==> config.mk <==
export PLATFORM = asap7
export DESIGN_NAME = fc_seq_ctrl
export DESIGN_NICKNAME = d
export VERILOG_FILES = /design/src/rtl/bnn_pkg.sv /design/src/rtl/fc_argmax.sv /design/src/rtl/fc_seq_ctrl.sv
export SDC_FILE = /design/constraint.sdc
export NUM_CORES = 1
export LEC_CHECK = 0
export BUFFER_PORTS_ARGS = -buffer_cell BUFx2_ASAP7_75t_R
export CORE_ASPECT_RATIO = 1.5
export CORE_MARGIN = 1
export CORE_UTILIZATION = 45
export CORNER = TC
export CTS_CLUSTER_SIZE = 20
export DETAILED_ROUTE_END_ITERATION = 10
export GPL_ROUTABILITY_DRIVEN = 0
export PLACE_DENSITY = 0.69
export SETUP_SLACK_MARGIN = 2.0
export SYNTH_ARGS = -nofsm -noshare
export SYNTH_HDL_FRONTEND = slang
export SYNTH_SLANG_ARGS = --single-unit
export TNS_END_PERCENT = 30
==> constraint.sdc <==
# times in ps, capacitances in fF
create_clock -name clk -period 455 [get_ports clk]
set_input_delay 91 -clock clk [delete_from_list [all_inputs] [get_ports clk]]
set_output_delay 91 -clock clk [all_outputs]
set_load 2 [all_outputs]
==> src/rtl/bnn_pkg.sv <==
// Shared geometry of the fc_12 binary fully-connected unit and the sequencer state encoding.
package bnn_pkg;

  localparam int FC_N_CH        = 12;
  localparam int FC_WEIGHT_BITS = 144;
  localparam int FC_IN_LEN      = 12;
  localparam int FC_DW          = 16;
  localparam int FC_N_OUT       = 10;
  localparam int FC_OV_TIMEOUT  = 255;

  localparam logic [2:0] ST_IDLE   = 3'd0;
  localparam logic [2:0] ST_LOAD_W = 3'd1;
  localparam logic [2:0] ST_GAP    = 3'd2;
  localparam logic [2:0] ST_FEED   = 3'd3;
  localparam logic [2:0] ST_WAIT_O = 3'd4;
  localparam logic [2:0] ST_DONE   = 3'd5;

  typedef enum logic [2:0] {
    IDLE   = ST_IDLE,
    LOAD_W = ST_LOAD_W,
    GAP    = ST_GAP,
    FEED   = ST_FEED,
    WAIT_O = ST_WAIT_O,
    DONE   = ST_DONE
  } seq_state_e;

  // Index/counter width that stays at least one bit for degenerate sizes.
  function automatic int idx_width(input int n);
    return (n > 1) ? $clog2(n) : 1;
  endfunction

endpackage

==> src/rtl/fc_argmax.sv <==
// Streaming signed max/index tracker; a strict greater-than compare makes ties keep the lower index.
module fc_argmax
  import bnn_pkg::*;
#(
  parameter int DW = FC_DW,
  parameter int IW = 4
) (
  input  logic                 clk,
  input  logic                 rstn,
  input  logic                 clear,
  input  logic                 valid,
  input  logic signed [DW-1:0] value,
  input  logic [IW-1:0]        idx,
  output logic signed [DW-1:0] max_val,
  output logic [IW-1:0]        max_idx
);

  // Clear seeds the most-negative value so an all-negative run still selects a real winner.
  always_ff @(posedge clk) begin
    if (!rstn) begin
      max_val <= '0;
      max_idx <= '0;
    end else if (clear) begin
      max_val <= {1'b1, {(DW-1){1'b0}}};
      max_idx <= '0;
    end else if (valid && (value > max_val)) begin
      max_val <= value;
      max_idx <= idx;
    end
  end

endmodule

==> src/rtl/fc_seq_ctrl.sv <==
// Sequencer for fc_12: per neuron it streams serial weights, then feature words, then captures
// the signed result; after the last neuron it reports the argmax class.
module fc_seq_ctrl
  import bnn_pkg::*;
#(
  parameter int  N_OUT       = FC_N_OUT,
  parameter int  WEIGHT_BITS = FC_WEIGHT_BITS,
  parameter int  IN_LEN      = FC_IN_LEN,
  parameter int  N_CH        = FC_N_CH,
  parameter int  DW          = FC_DW,
  parameter int  OV_TIMEOUT  = FC_OV_TIMEOUT,
  localparam int WA_W        = idx_width(N_OUT * WEIGHT_BITS),
  localparam int FA_W        = idx_width(IN_LEN),
  localparam int IDX_W       = idx_width(N_OUT)
) (
  input  logic                 clk,
  input  logic                 rstn,
  input  logic                 start,
  output logic                 busy,
  output logic                 done,
  output logic                 err,
  output logic                 w_rd,
  output logic [WA_W-1:0]      w_addr,
  input  logic                 w_bit,
  output logic                 f_rd,
  output logic [FA_W-1:0]      f_addr,
  input  logic [N_CH-1:0]      f_data,
  output logic                 fc_weight,
  output logic                 fc_weight_en,
  output logic                 fc_ivalid,
  output logic [N_CH-1:0]      fc_din,
  input  logic                 fc_ovalid,
  input  logic signed [DW-1:0] fc_dout,
  output logic                 res_valid,
  output logic [IDX_W-1:0]     res_idx,
  output logic signed [DW-1:0] res_data,
  output logic [IDX_W-1:0]     class_id,
  output logic signed [DW-1:0] class_max
);

  localparam int BC_W = idx_width(WEIGHT_BITS);
  localparam int TC_W = idx_width(OV_TIMEOUT);

  seq_state_e        state, state_nxt;
  logic [BC_W-1:0]   b_cnt;
  logic [TC_W-1:0]   t_cnt;
  logic [IDX_W-1:0]  n_cnt;
  logic              accept, last_bit, last_feed, last_neuron, ov_hit, timeout;

  assign accept      = (state == IDLE) && start;
  assign last_bit    = (b_cnt == BC_W'(WEIGHT_BITS - 1));
  assign last_feed   = (f_addr == FA_W'(IN_LEN - 1));
  assign last_neuron = (n_cnt == IDX_W'(N_OUT - 1));
  assign ov_hit      = (state == WAIT_O) && fc_ovalid;
  assign timeout     = (state == WAIT_O) && !fc_ovalid && (t_cnt == TC_W'(OV_TIMEOUT - 1));

  // NOTE: flops use non-blocking assignments so every register samples pre-edge values.
  always_ff @(posedge clk) begin
    if (!rstn) state <= IDLE;
    else       state <= state_nxt;
  end

  // NOTE: every output of this block gets a default first, so no path can infer a latch.
  always_comb begin
    state_nxt = state;
    w_rd      = 1'b0;
    f_rd      = 1'b0;
    busy      = 1'b0;
    done      = 1'b0;
    unique case (state)
      IDLE:   if (start) state_nxt = LOAD_W;
      LOAD_W: begin
        w_rd = 1'b1;
        busy = 1'b1;
        if (last_bit) state_nxt = GAP;
      end
      GAP:    begin
        busy      = 1'b1;
        state_nxt = FEED;
      end
      FEED:   begin
        f_rd = 1'b1;
        busy = 1'b1;
        if (last_feed) state_nxt = WAIT_O;
      end
      WAIT_O: begin
        busy = 1'b1;
        if (fc_ovalid)    state_nxt = last_neuron ? DONE : LOAD_W;
        else if (timeout) state_nxt = DONE;
      end
      DONE:   begin
        done      = 1'b1;
        state_nxt = IDLE;
      end
      default: state_nxt = IDLE;
    endcase
  end

  // w_addr runs straight across neurons, so neuron n starts at n*WEIGHT_BITS without a multiply.
  always_ff @(posedge clk) begin
    if (!rstn) begin
      w_addr    <= '0;
      b_cnt     <= '0;
      f_addr    <= '0;
      t_cnt     <= '0;
      n_cnt     <= '0;
      err       <= 1'b0;
      res_valid <= 1'b0;
      res_idx   <= '0;
      res_data  <= '0;
    end else begin
      res_valid <= 1'b0;
      case (state)
        IDLE: if (start) begin
          err    <= 1'b0;
          n_cnt  <= '0;
          w_addr <= '0;
          b_cnt  <= '0;
          f_addr <= '0;
        end
        LOAD_W: begin
          w_addr <= w_addr + 1'b1;
          b_cnt  <= last_bit ? '0 : b_cnt + 1'b1;
        end
        FEED: begin
          f_addr <= last_feed ? '0 : f_addr + 1'b1;
          if (last_feed) t_cnt <= '0;
        end
        WAIT_O: begin
          if (fc_ovalid) begin
            res_valid <= 1'b1;
            res_idx   <= n_cnt;
            res_data  <= fc_dout;
            if (!last_neuron) n_cnt <= n_cnt + 1'b1;
          end else begin
            t_cnt <= t_cnt + 1'b1;
            if (timeout) err <= 1'b1;
          end
        end
        default: ;
      endcase
    end
  end

  // Memory read data lands one cycle after the strobe; the enables are delayed to match it.
  always_ff @(posedge clk) begin
    if (!rstn) begin
      fc_weight_en <= 1'b0;
      fc_ivalid    <= 1'b0;
    end else begin
      fc_weight_en <= w_rd;
      fc_ivalid    <= f_rd;
    end
  end

  // Data is gated by its enable so fc_12 sees quiet lines outside a transfer.
  assign fc_weight = w_bit & fc_weight_en;
  assign fc_din    = fc_ivalid ? f_data : '0;

  fc_argmax #(
    .DW (DW),
    .IW (IDX_W)
  ) u_argmax (
    .clk     (clk),
    .rstn    (rstn),
    .clear   (accept),
    .valid   (ov_hit),
    .value   (fc_dout),
    .idx     (n_cnt),
    .max_val (class_max),
    .max_idx (class_id)
  );

endmodule
Word level (Yosys, flattened, before mapping)
Cells that the tools add are included.
{"block": "totals", "ff_bits": 82}
{"block": "op_classes", "add_sub_neg": 5, "magnitude_cmp": 1, "n_eq_ne": 17, "muxes": 33, "bitwise_logic": 2, "n_reduce_logical": 22}
{"cell": "16-bit 2-to-1 mux", "count": 2}
{"cell": "8-bit 2-to-1 mux", "count": 4}
{"cell": "8-bit one-hot mux with 2 select lines", "count": 2}
{"cell": "11-bit one-hot mux with 2 select lines", "count": 1}
{"cell": "3-bit 2-to-1 mux", "count": 6}
{"cell": "8-bit by 1-bit adder with 8-bit output, second input constant", "count": 2}
{"cell": "8-bit equality test, second input constant", "count": 2}
{"cell": "16-bit greater-than comparator", "count": 1}
{"cell": "4-bit 2-to-1 mux", "count": 4}
{"cell": "4-bit one-hot mux with 2 select lines", "count": 2}
{"cell": "3-bit one-hot mux with 5 select lines", "count": 1}
{"cell": "2-bit inequality test, second input constant", "count": 7}
{"cell": "12-bit 2-to-1 mux", "count": 1}
{"cell": "4-bit AND reduction", "count": 3}
{"cell": "11-bit by 1-bit adder with 11-bit output, second input constant", "count": 1}
{"cell": "11-bit 2-to-1 mux", "count": 1}
{"cell": "2-bit nonzero test", "count": 5}
{"cell": "4-bit by 1-bit adder with 4-bit output, second input constant", "count": 2}
{"cell": "4-bit equality test, second input constant", "count": 2}
{"cell": "1-bit 2-to-1 mux", "count": 8}
{"cell": "2-bit AND reduction", "count": 4}
{"cell": "3-bit by 2-bit equality test with 1-bit output, second input constant", "count": 2}
{"cell": "3-bit equality test, second input constant", "count": 2}
{"cell": "1-bit logical AND", "count": 5}
{"cell": "10 further kinds", "count": 10}

Logic depth before layout (Yosys ltp)
Gate-level depths: netlist of run 1.
{"block": "logic_depth", "ltp_word": 6, "depth_mapped": 8, "mapped_depth_nobuf": 6}

Modules after synthesis
From an unflattened synthesis of run 1, not the netlist that was laid out.
{"block": "hier_totals", "cells_unflattened": 519, "area_unflattened_um2": 65.945}
{"mod": "fc_seq_ctrl", "n_inst": 1, "cells_each": 377, "area_each_um2": 44.804, "seq_area_each_um2": 18.079}
{"mod": "fc_argmax", "n_inst": 1, "cells_each": 142, "area_each_um2": 21.141, "seq_area_each_um2": 5.832}

Worst setup path before layout of run 1
No wires, ideal clock.
{"block": "synth_timing", "path_type": "input -> register", "startpoint": "in fc_dout[9]", "endpoint": "reg u_argmax.max_val[15]", "arrival_time_ps": 307.3, "required_time_ps": 448.2, "slack_ps": 140.9, "cell_stages": 7, "cell_sequence": "XOR2x1 > AND5x2 > OA211x2 > AOI221x1 > BUFx6f > OR4x1 > OA211x2"}
{"block": "synth_between", "elab_chain_len": 3}
{"element": "start, declared", "line_no": "fc_seq_ctrl.sv:33", "rtl": "input logic signed [DW-1:0] fc_dout,"}
{"element": "16-bit greater-than comparator", "line_no": "fc_argmax.sv:26", "rtl": "end else if (valid && (value > max_val)) begin"}
{"element": "1-bit logical AND", "line_no": "fc_argmax.sv:26"}
{"element": "2-bit nonzero test (no source line)"}
{"element": "end signal, assigned", "line_no": "fc_argmax.sv:24", "rtl": "max_val <= {1'b1, {(DW-1){1'b0}}};"}
{"element": "end signal, assigned", "line_no": "fc_argmax.sv:27", "rtl": "max_val <= value;"}
{"element": "end, declared", "line_no": "fc_argmax.sv:14", "rtl": "output logic signed [DW-1:0] max_val,"}
No other way between the ends.
A chain may end at the register's enable or synchronous reset.

Final worst setup path of run 1
{"block": "layout_timing", "startpoint": "reg state[2]", "endpoint": "out w_rd"}
{"block": "layout_between", "elab_chain_len": 2}
{"element": "start, declared", "line_no": "fc_seq_ctrl.sv:44", "rtl": "seq_state_e state, state_nxt;"}
{"element": "start signal, assigned", "line_no": "fc_seq_ctrl.sv:60", "rtl": "else state <= state_nxt;"}
{"element": "3-bit by 1-bit equality test with 1-bit output", "line_no": "fc_seq_ctrl.sv:70", "rtl": "unique case (state)"}
{"element": "1-bit 2-to-1 mux", "line_no": "fc_seq_ctrl.sv:70"}
{"element": "end, declared", "line_no": "fc_seq_ctrl.sv:22", "rtl": "output logic w_rd,"}
No other way between the ends.

==> qor.yml, run 1 <==
critical_path:
  cp_max_fo: 15
  cpPeakStageDelay_ps: 78
  path_buf_inv: 3
  cp_top_family: "buffers and inverters"
  worstPathCellList: "INVx1 -> OR3x1 -> INVx2 -> BUFx2"
  start_kind: "register"
  crit_path_end_kind: "output port"
  cp_slowest_cell: "OR3x1"
  crit_type: "reg2out"
  worstPathRequired_ps: 364
  critPathArrivalTime_ps: 313
  ff2ff_setup_slack_ps: 110
place:
  dpl.hpwl_um: 986
  placed_area_um2: 71.7
  port_buffers: 108
sta:
  tns_ps: 0
  finalHoldViolCount: 0
  slew_viol_final: 0
  rsz0062_at_grt: "no"
  fmax_mhz: 2480
  period_share_pct: 88.8
  skew_ps: 4.28
  period_needed_ps: 404
  max_slew_margin_pct: 59.5
  worstMarginPinSlew_ps: 130
  setup_violations: 0
pwr:
  p_leak_uw: 0.0712
  power_density_mw_per_mm2: 6030
  p_total_uw: 445
  ir_drop_v: 0.00240
cts:
  h-tree-depth: 3
  path_clk_slew_ps: 27
  cts_setup_buffers: 0
  cts_root_buf: "BUFx4"
  cts_buffers: 9
  clockBufferDepth: 2
  cts_hold_buf: 0
  cts_tree: "built"
  clk_latency_ps: 65
  clock_sinks: 82
  post_cts_resized: 0
synth:
  synth-seq-area-share_pct: 38.5
  syn_area_per_cell_um2: 0.124
  synth-seq-cells: 82
  syn_inst: 502
  yosysWarningCount: 1
  syn_nets: 535
  synth_area_um2: 62.2
  synth_cell_types: 33
job:
  maxCapViolCount: 0
finish:
  n_antenna_cell: 0
  layout-drive-gt1-share_pct: 43.2
  multiInputGateArea_um2: 33.1
  register_area_um2: 23.9
  fillers: 758
  final_area_um2: 73.7
  area_growth_pct: 18.5
  nets: 635
drt:
  vias: 4706
  post_drt_wl_per_cell_um: 1.82
  wl_um: 1300
  initialDrtViolationCount: 113
  drt-pass1-iter-count: 4
  ant_nets: 0
  drc: 0
  viasPerCell: 6.61
floorplanning:
  fp-row-count: 53
  io-pin-count: 109
  initial_core_util_pct: 45.5
  chipWidth_um: 11.6
  die_h_um: 16.4
  die-area_um2: 190
  core_area_um2: 137
global_route:
  grt_overflow: 0
  grt_pass1_vias: 4658
  grt_pass1_wl_um: 2130
  track_usage_pct: 8.53
  grt_start_max_net_pins: 41
min_path:
  min_path_type: "in2reg"
run_status:
  outcome: "completed"
[final timing paths]
path / startpoint / endpoint / cells after the start
max: state[2] / w_rd / 4
min: fc_dout[3] / res_data[3] / 2
max reg2reg: state[2] / w_addr[2] / 7
min reg2reg: res_idx[0] / res_idx[0] / 1
[final cells by class]
cell class	count	area share, %
multi-input combinational	320	44.8
sequential	82	32.4
timing repair buffer	113	11.3
inverter	76	4.53
tap	106	4.19
clock buffer	13	2.49
clock inverter	2	0.237
[cell families (layout without fill, tap and decap cells)]
| kind of cell | count (synthesis) | in the layout | synth area share [%] |
|---|---|---|---|
| AND/OR/NAND/NOR | 186 | 186 | 27.0 |
| AO/OA/AOI/OAI | 112 | 112 | 20.4 |
| buffers and inverters | 100 | 204 | 8.39 |
| flip-flops | 82 | 82 | 38.5 |
| XOR/XNOR | 20 | 20 | 5.32 |
| adder cells (fa/ha/maj) | 2 | 2 | 0.422 |
[where the power goes]
part	internal (uW)	switching, uW
combinational	30.7	37.7
clock	80.2	75.2
sequential	217	4.03
[routing by layer]
layer	wire [um]	up-vias	global-route usage [%]
M1	-	1885	-
M2	452	2477	17.2
M3	670	272	18.6
M4	105	72	2.27
M5	70	0	3.30
M6	0	0	0
M7	0	-	0
[worst register-to-register path: cells and delay by family, from the launching register on]
kind                   cells  stage delay, ps
AO/OA/AOI/OAI              1              24
buffers and inverters      3             108
flip-flops                 1              71
AND/OR/NAND/NOR            3             134
[per-stage QoR]
step / util [%] / cells / setup WS (ps) / hold slack, ps
floorplan: - / 502 / 141 / 59.2
global route: 53.9 / 712 / 34.7 / 56.9
global placement: 52.4 / 697 / 86.5 / 61.9
CTS: 53.9 / 712 / 50.5 / 59.1
finish: 53.9 / 712 / 51.0 / 60.2
detailed placement: 52.4 / 697 / 83.6 / 61.9
[flip-flops by register name, summed over array words and instances, names as in the netlist]
name              cells
err                   1
res_data             16
t_cnt                 8
u_argmax.max_val     16
w_addr               11
b_cnt                 8
fc_weight_en          1
u_argmax.max_idx      4
f_addr                4
fc_ivalid             1
res_idx               4
n_cnt                 4
res_valid             1
state                 3
[cell usage after synthesis (all sizes together)]
cell type  instances  area (um2)
OAI21              8       0.933
MAJ                2       0.262
OR3               45        3.94
XNOR2              3       0.481
NAND2             35        3.06
AOI221             2       0.408
OR2               10       0.875
BUF               24        1.88
OR5                2       0.233
DFFHQN            82        23.9
AO32               2       0.233
AND3              24        2.10
INV               76        3.34
AOI21              9        1.05
AO221              3       0.437
OAI22              1       0.146
XOR2              17        2.83
AOI211             1       0.175
NOR2              15        1.31
OR4                7       0.714
AND2              39        3.41
AO22               3       0.394
OA211             46        5.37
AND5               3       0.525
AND4               6       0.612
AO21              16        1.41
OA21              21        2.14
[layout by cell type (no fill, tap or decap), types with 6 or more instances in the layout]
cell	netlist	final
BUFx2	19	109
DFFHQNx1	82	82
INVx1	75	75
OA211x2	46	46
OR3x1	45	45
AND2x2	39	39
NAND2x1	35	35
AND3x1	24	24
OA21x2	21	21
AO21x1	15	15
NOR2x1	15	15
OR2x2	10	10
XOR2x2	10	10
AOI21x1	9	9
BUFx4	0	9
OAI21x1	8	8
XOR2x1	7	7
OR4x1	7	7
AND4x1	6	6
(Power assumes the default switching activity.)
==> run 2, diff against run 1 <==
--- a/config.mk
+++ b/config.mk
@@ -14,6 +14,7 @@
 export DETAILED_ROUTE_END_ITERATION = 10
 export GPL_ROUTABILITY_DRIVEN = 0
 export PLACE_DENSITY = 0.69
+export REMOVE_ABC_BUFFERS = 1
 export SETUP_SLACK_MARGIN = 2.0
 export SYNTH_ARGS = -nofsm -noshare
 export SYNTH_HDL_FRONTEND = slang
==> qor.yml, run 2 (synthesis results as in run 1) <==
sta:
  finalWorstSetupSlack_ps: 50.2
  setup_violations: 0
  max_slew_margin_pct: 56.8
  skew_ps: 5.90
  period_needed_ps: 405
  period_share_pct: 89.0
  slew_viol_final: 0
  fmax_mhz: 2470
  worstMarginPinSlew_ps: 138
  worst_hold_slack_ps: 60.7
  rsz0062_at_grt: "no"
  finalHoldViolCount: 0
global_route:
  grt-busiest-layer: "M3"
  grt_overflow: 0
  track_usage_pct: 8.30
  grt_use_m3_pct: 17.5
  grt_pass1_vias: 4412
  grt_pass1_wl_um: 2070
  use_m2_pct: 17.5
  grt_start_max_net_pins: 41
  grt_use_m4_pct: 2.48
critical_path:
  start_kind: "register"
  r2r_cells: 7
  cpPeakStageDelay_ps: 78
  worstPathCellList: "INVx1 -> OR3x1 -> INVx2 -> BUFx2"
  worstPathRequired_ps: 364
  crit_type: "reg2out"
  critPathArrivalTime_ps: 314
  r2r-end: "w_addr[2]"
  ff2ff_setup_slack_ps: 107
  crit_path_end_kind: "output port"
  timing.rr.start: "state[2]"
  cp_max_fo: 15
  cp_slowest_cell: "OR3x1"
finish:
  reg.largest.list: "res_data x16, u_argmax.max_val x16, w_addr x11"
  fin_cells: 713
  layout-drive-gt1-share_pct: 43.3
  mostFrequentLayoutCells: "BUFx2 (109), DFFHQNx1 (82), INVx1 (75), OA211x2 (46), OR3x1 (45)"
  final_common_cell: "BUFx2"
  n_antenna_cell: 0
  final_area_um2: 73.8
  area_growth_pct: 18.7
  nets: 635
floorplanning:
  chipWidth_um: 11.6
  die-area_um2: 190
  die_h_um: 16.4
  core_area_um2: 137
  initial_core_util_pct: 45.5
  io-pin-count: 109
  fp-row-count: 53
pwr:
  sequentialPowerShare_pct: 49.5
  p_int_uw: 330
  clockPowerShare_pct: 35.2
  swShare_pct: 26.1
  ir_drop_v: 0.00232
  p_sw_uw: 116
  p_leak_uw: 0.0713
  power_density_mw_per_mm2: 6050
  p_comb_share_pct: 15.2
run_status:
  outcome: "completed"
cts:
  path_clk_slew_ps: 28
  cts_setup_buffers: 0
  cts_root_buf: "BUFx4"
  post_cts_resized: 0
  cts_tree: "built"
  cts_buffers: 9
  cts_hold_buf: 0
  clk_latency_ps: 65
  clock_sinks: 82
  clockBufferDepth: 2
  h-tree-depth: 3
min_path:
  whs_endpoint: "res_data[5]"
  hold_start: "fc_dout[5]"
  min_path_type: "in2reg"
  worst_hold_path.num_cells: 2
drt:
  vias: 4706
  drt-pass1-iter-count: 3
  post_drt_wl_per_cell_um: 1.80
  initialDrtViolationCount: 137
  ant_nets: 0
  wl_um: 1280
  viasPerCell: 6.60
  drc: 0
place:
  port_buffers: 108
  post-place-ws_ps: 82.7
  dpl.hpwl_um: 959
  dp.cells: 697
  placed_area_um2: 71.7
job:
  maxCapViolCount: 0
-- run 2: final cells by class --
| cell class | count | area (um2) |
|---|---|---|
| Clock buffer | 15 | 1.98 |
| Clock inverter | 1 | 0.117 |
| Fill cell | 743 | 63.0 |
| Inverter | 76 | 3.34 |
| Multi-Input combinational cell | 320 | 33.1 |
| Sequential cell | 82 | 23.9 |
| Tap cell | 106 | 3.09 |
| Timing Repair Buffer | 113 | 8.31 |
-- run 2: how the worst max path moves through the flow --
stage	start	end	slack, ps	cells past startpoint
3_5_place_dp	fc_dout[9]	u_argmax.max_val[15]	83	7
3_3_place_gp	fc_dout[9]	u_argmax.max_val[15]	83	7
6_report	state[2]	w_rd	50	4
4_1_cts	state[2]	w_rd	49	4
2_1_floorplan	state[0]	u_argmax.max_idx[0]	-25	5
5_1_grt	state[2]	w_rd	32	4
-- run 2: worst max-delay path: cells and delay by family, from the launching register on --
family	cells	cell delay, ps
flops	1	70
simple gates	1	78
buf+inv	3	98
-- run 2: power by group through the flow --
| stage | Combinational, uW | Sequential [uW] | Clock [uW] |
|---|---|---|---|
| 5_1_grt | 72.1 | 221 | 165 |
| 3_3_place_gp | 67.8 | 230 | 0 |
| 4_1_cts | 68.4 | 221 | 159 |
| 6_report | 68.0 | 221 | 157 |
| 3_5_place_dp | 68.2 | 230 | 0 |
| 2_1_floorplan | 48.4 | 230 | 0 |
-- run 2: layer usage --
layer | share of wire, % | vias to the layer above | routed length, um
M7 | 0 | - | 0
M6 | 0 | 0 | 0
M5 | 4.9 | 0 | 63
M4 | 8.0 | 74 | 103
M3 | 50 | 253 | 647
M2 | 36 | 2491 | 467
M1 | - | 1888 | -
-- run 2: stage by stage --
step | setup TNS, ps | util (%) | power, uW
CTS | 0 | 54.0 | 448
global route | 0 | 54.0 | 458
global placement | 0 | 52.4 | 298
floorplan | -489 | - | 278
detailed placement | 0 | 52.4 | 298
finish | 0 | 54.0 | 446
==> run 3, diff against run 2 <==
--- a/config.mk
+++ b/config.mk
@@ -6,16 +6,18 @@
 export NUM_CORES = 1
 export LEC_CHECK = 0
 export BUFFER_PORTS_ARGS = -buffer_cell BUFx2_ASAP7_75t_R
+export CELL_PAD_IN_SITES_DETAIL_PLACEMENT = 0
+export CELL_PAD_IN_SITES_GLOBAL_PLACEMENT = 2
 export CORE_ASPECT_RATIO = 1.5
-export CORE_MARGIN = 1
-export CORE_UTILIZATION = 45
+export CORE_UTILIZATION = 37
 export CORNER = TC
 export CTS_CLUSTER_SIZE = 20
 export DETAILED_ROUTE_END_ITERATION = 10
 export GPL_ROUTABILITY_DRIVEN = 0
-export PLACE_DENSITY = 0.69
+export PLACE_DENSITY_LB_ADDON = 0.1
 export REMOVE_ABC_BUFFERS = 1
 export SETUP_SLACK_MARGIN = 2.0
+export SKIP_CTS_REPAIR_TIMING = 1
 export SYNTH_ARGS = -nofsm -noshare
 export SYNTH_HDL_FRONTEND = slang
 export SYNTH_SLANG_ARGS = --single-unit
==> qor.yml, run 3 (synthesis results as in run 1) <==
finish:
  mostFrequentLayoutCells: "BUFx2 (109), DFFHQNx1 (82), INVx1 (75), OA211x2 (46), OR3x1 (45)"
  nets: 635
  area_growth_pct: 19.2
  multiInputGateArea_um2: 33.1
  layout-drive-gt1-share_pct: 43.3
  n_antenna_cell: 0
  fin_util_pct: 44.9
  final_common_cell: "BUFx2"
  reg.largest.list: "res_data x16, u_argmax.max_val x16, w_addr x11"
  register_area_um2: 23.9
  final_area_um2: 74.1
  fillers: 934
drt:
  initialDrtViolationCount: 99
  drc: 0
  viasPerCell: 6.49
  wl_um: 1400
  ant_nets: 0
  drt-pass1-iter-count: 4
  vias: 4689
  post_drt_wl_per_cell_um: 1.93
sta:
  slew_viol_final: 0
  period_share_pct: 89.0
  rsz0062_at_grt: "no"
  fmax_mhz: 2470
  period_needed_ps: 405
  skew_ps: 3.95
  worstMarginPinSlew_ps: 139
  max_slew_margin_pct: 56.5
  finalHoldViolCount: 0
  setup_violations: 0
run_status:
  outcome: "completed"
global_route:
  grt_pass1_wl_um: 2190
  grt_pass1_vias: 4546
  grt_overflow: 0
  track_usage_pct: 7.54
  grt_start_max_net_pins: 41
cts:
  clockBufferDepth: 2
  clock_sinks: 82
  h-tree-depth: 3
  cts_buffers: 9
  path_clk_slew_ps: 26
  cts_root_buf: "BUFx4"
  clk_latency_ps: 65
  cts_tree: "built"
floorplanning:
  chipWidth_um: 12.6
  initial_core_util_pct: 37.7
  die-area_um2: 225
  io-pin-count: 109
  die_h_um: 17.9
  core_area_um2: 165
  fp-row-count: 58
place:
  dpl.hpwl_um: 1020
  placed_area_um2: 72.0
  port_buffers: 108
critical_path:
  path_buf_inv: 3
  start_kind: "register"
  cp_slowest_cell: "OR3x1"
  critPathArrivalTime_ps: 314
  worstPathRequired_ps: 364
  crit_path_end_kind: "output port"
  crit_type: "reg2out"
  worstSetupStartpoint: "state[2]"
  timing.rr.start: "state[2]"
  cp_max_fo: 15
  cp_top_family: "buffers and inverters"
  cpPeakStageDelay_ps: 79
  worstPathCellList: "INVx1 -> OR3x1 -> INVx2 -> BUFx2"
min_path:
  min_path_type: "in2reg"
  hold_start: "fc_dout[5]"
pwr:
  p_leak_uw: 0.0713
  ir_drop_v: 0.00210
  power_density_mw_per_mm2: 6060
job:
  maxCapViolCount: 0
==> run 3: cell types whose count changed in the layout (fill, tap and decap cells not counted) <==
cell / change
INVx3: +2
INVx6: -1
BUFx10: +1
BUFx4f: -2
==> run 3: stage by stage <==
stage	worst slack [ps]	cells	hold slack, ps	setup TNS, ps	total power [uW]
5_1_grt	30.0	723	54.7	0	463
3_3_place_gp	79.4	707	61.7	0	299
2_1_floorplan	-24.7	478	59.2	-489	278
3_5_place_dp	80.9	707	63.6	0	300
6_report	49.9	723	60.2	0	449
4_1_cts	42.1	723	56.9	0	454
==> run 3: layout make-up <==
cell class              instances  share of cell area (%)
clock buffers                  14                    2.64
inverters                      76                    4.51
repair buffers                113                    11.2
well taps                     116                    4.57
multi-input cells             320                    44.6
flip-flops and latches         82                    32.3
clock inverters                 2                   0.197
==> run 3: path summary, 6_finish.rpt <==
kind	to	slack (ps)	cells past startpoint
worst max-delay path	w_rd	50	4
worst min-delay path	res_data[5]	60	2
worst max register to register	b_cnt[5]	105	6
worst min register to register	res_idx[0]	63	1
==> run 3: power by group <==
part / internal [uW] / switching [uW]
clock: 83.6 / 76.3
sequential: 217 / 3.98
combinational: 30.7 / 37.7
==> run 3: metal layers <==
layer	GRT usage, %	wire [um]
M2	15.6	540
M3	16.1	713
M4	1.48	69
M5	3.50	74
M6	0	0
M7	0	0
==> run 3: worst register-to-register path, delay by kind of cell, from the launching register on <==
kind	cells	stage delay, ps
AND/OR/NAND/NOR	3	166
flip-flops	1	71
AO/OA/AOI/OAI	2	61
buffers and inverters	1	49
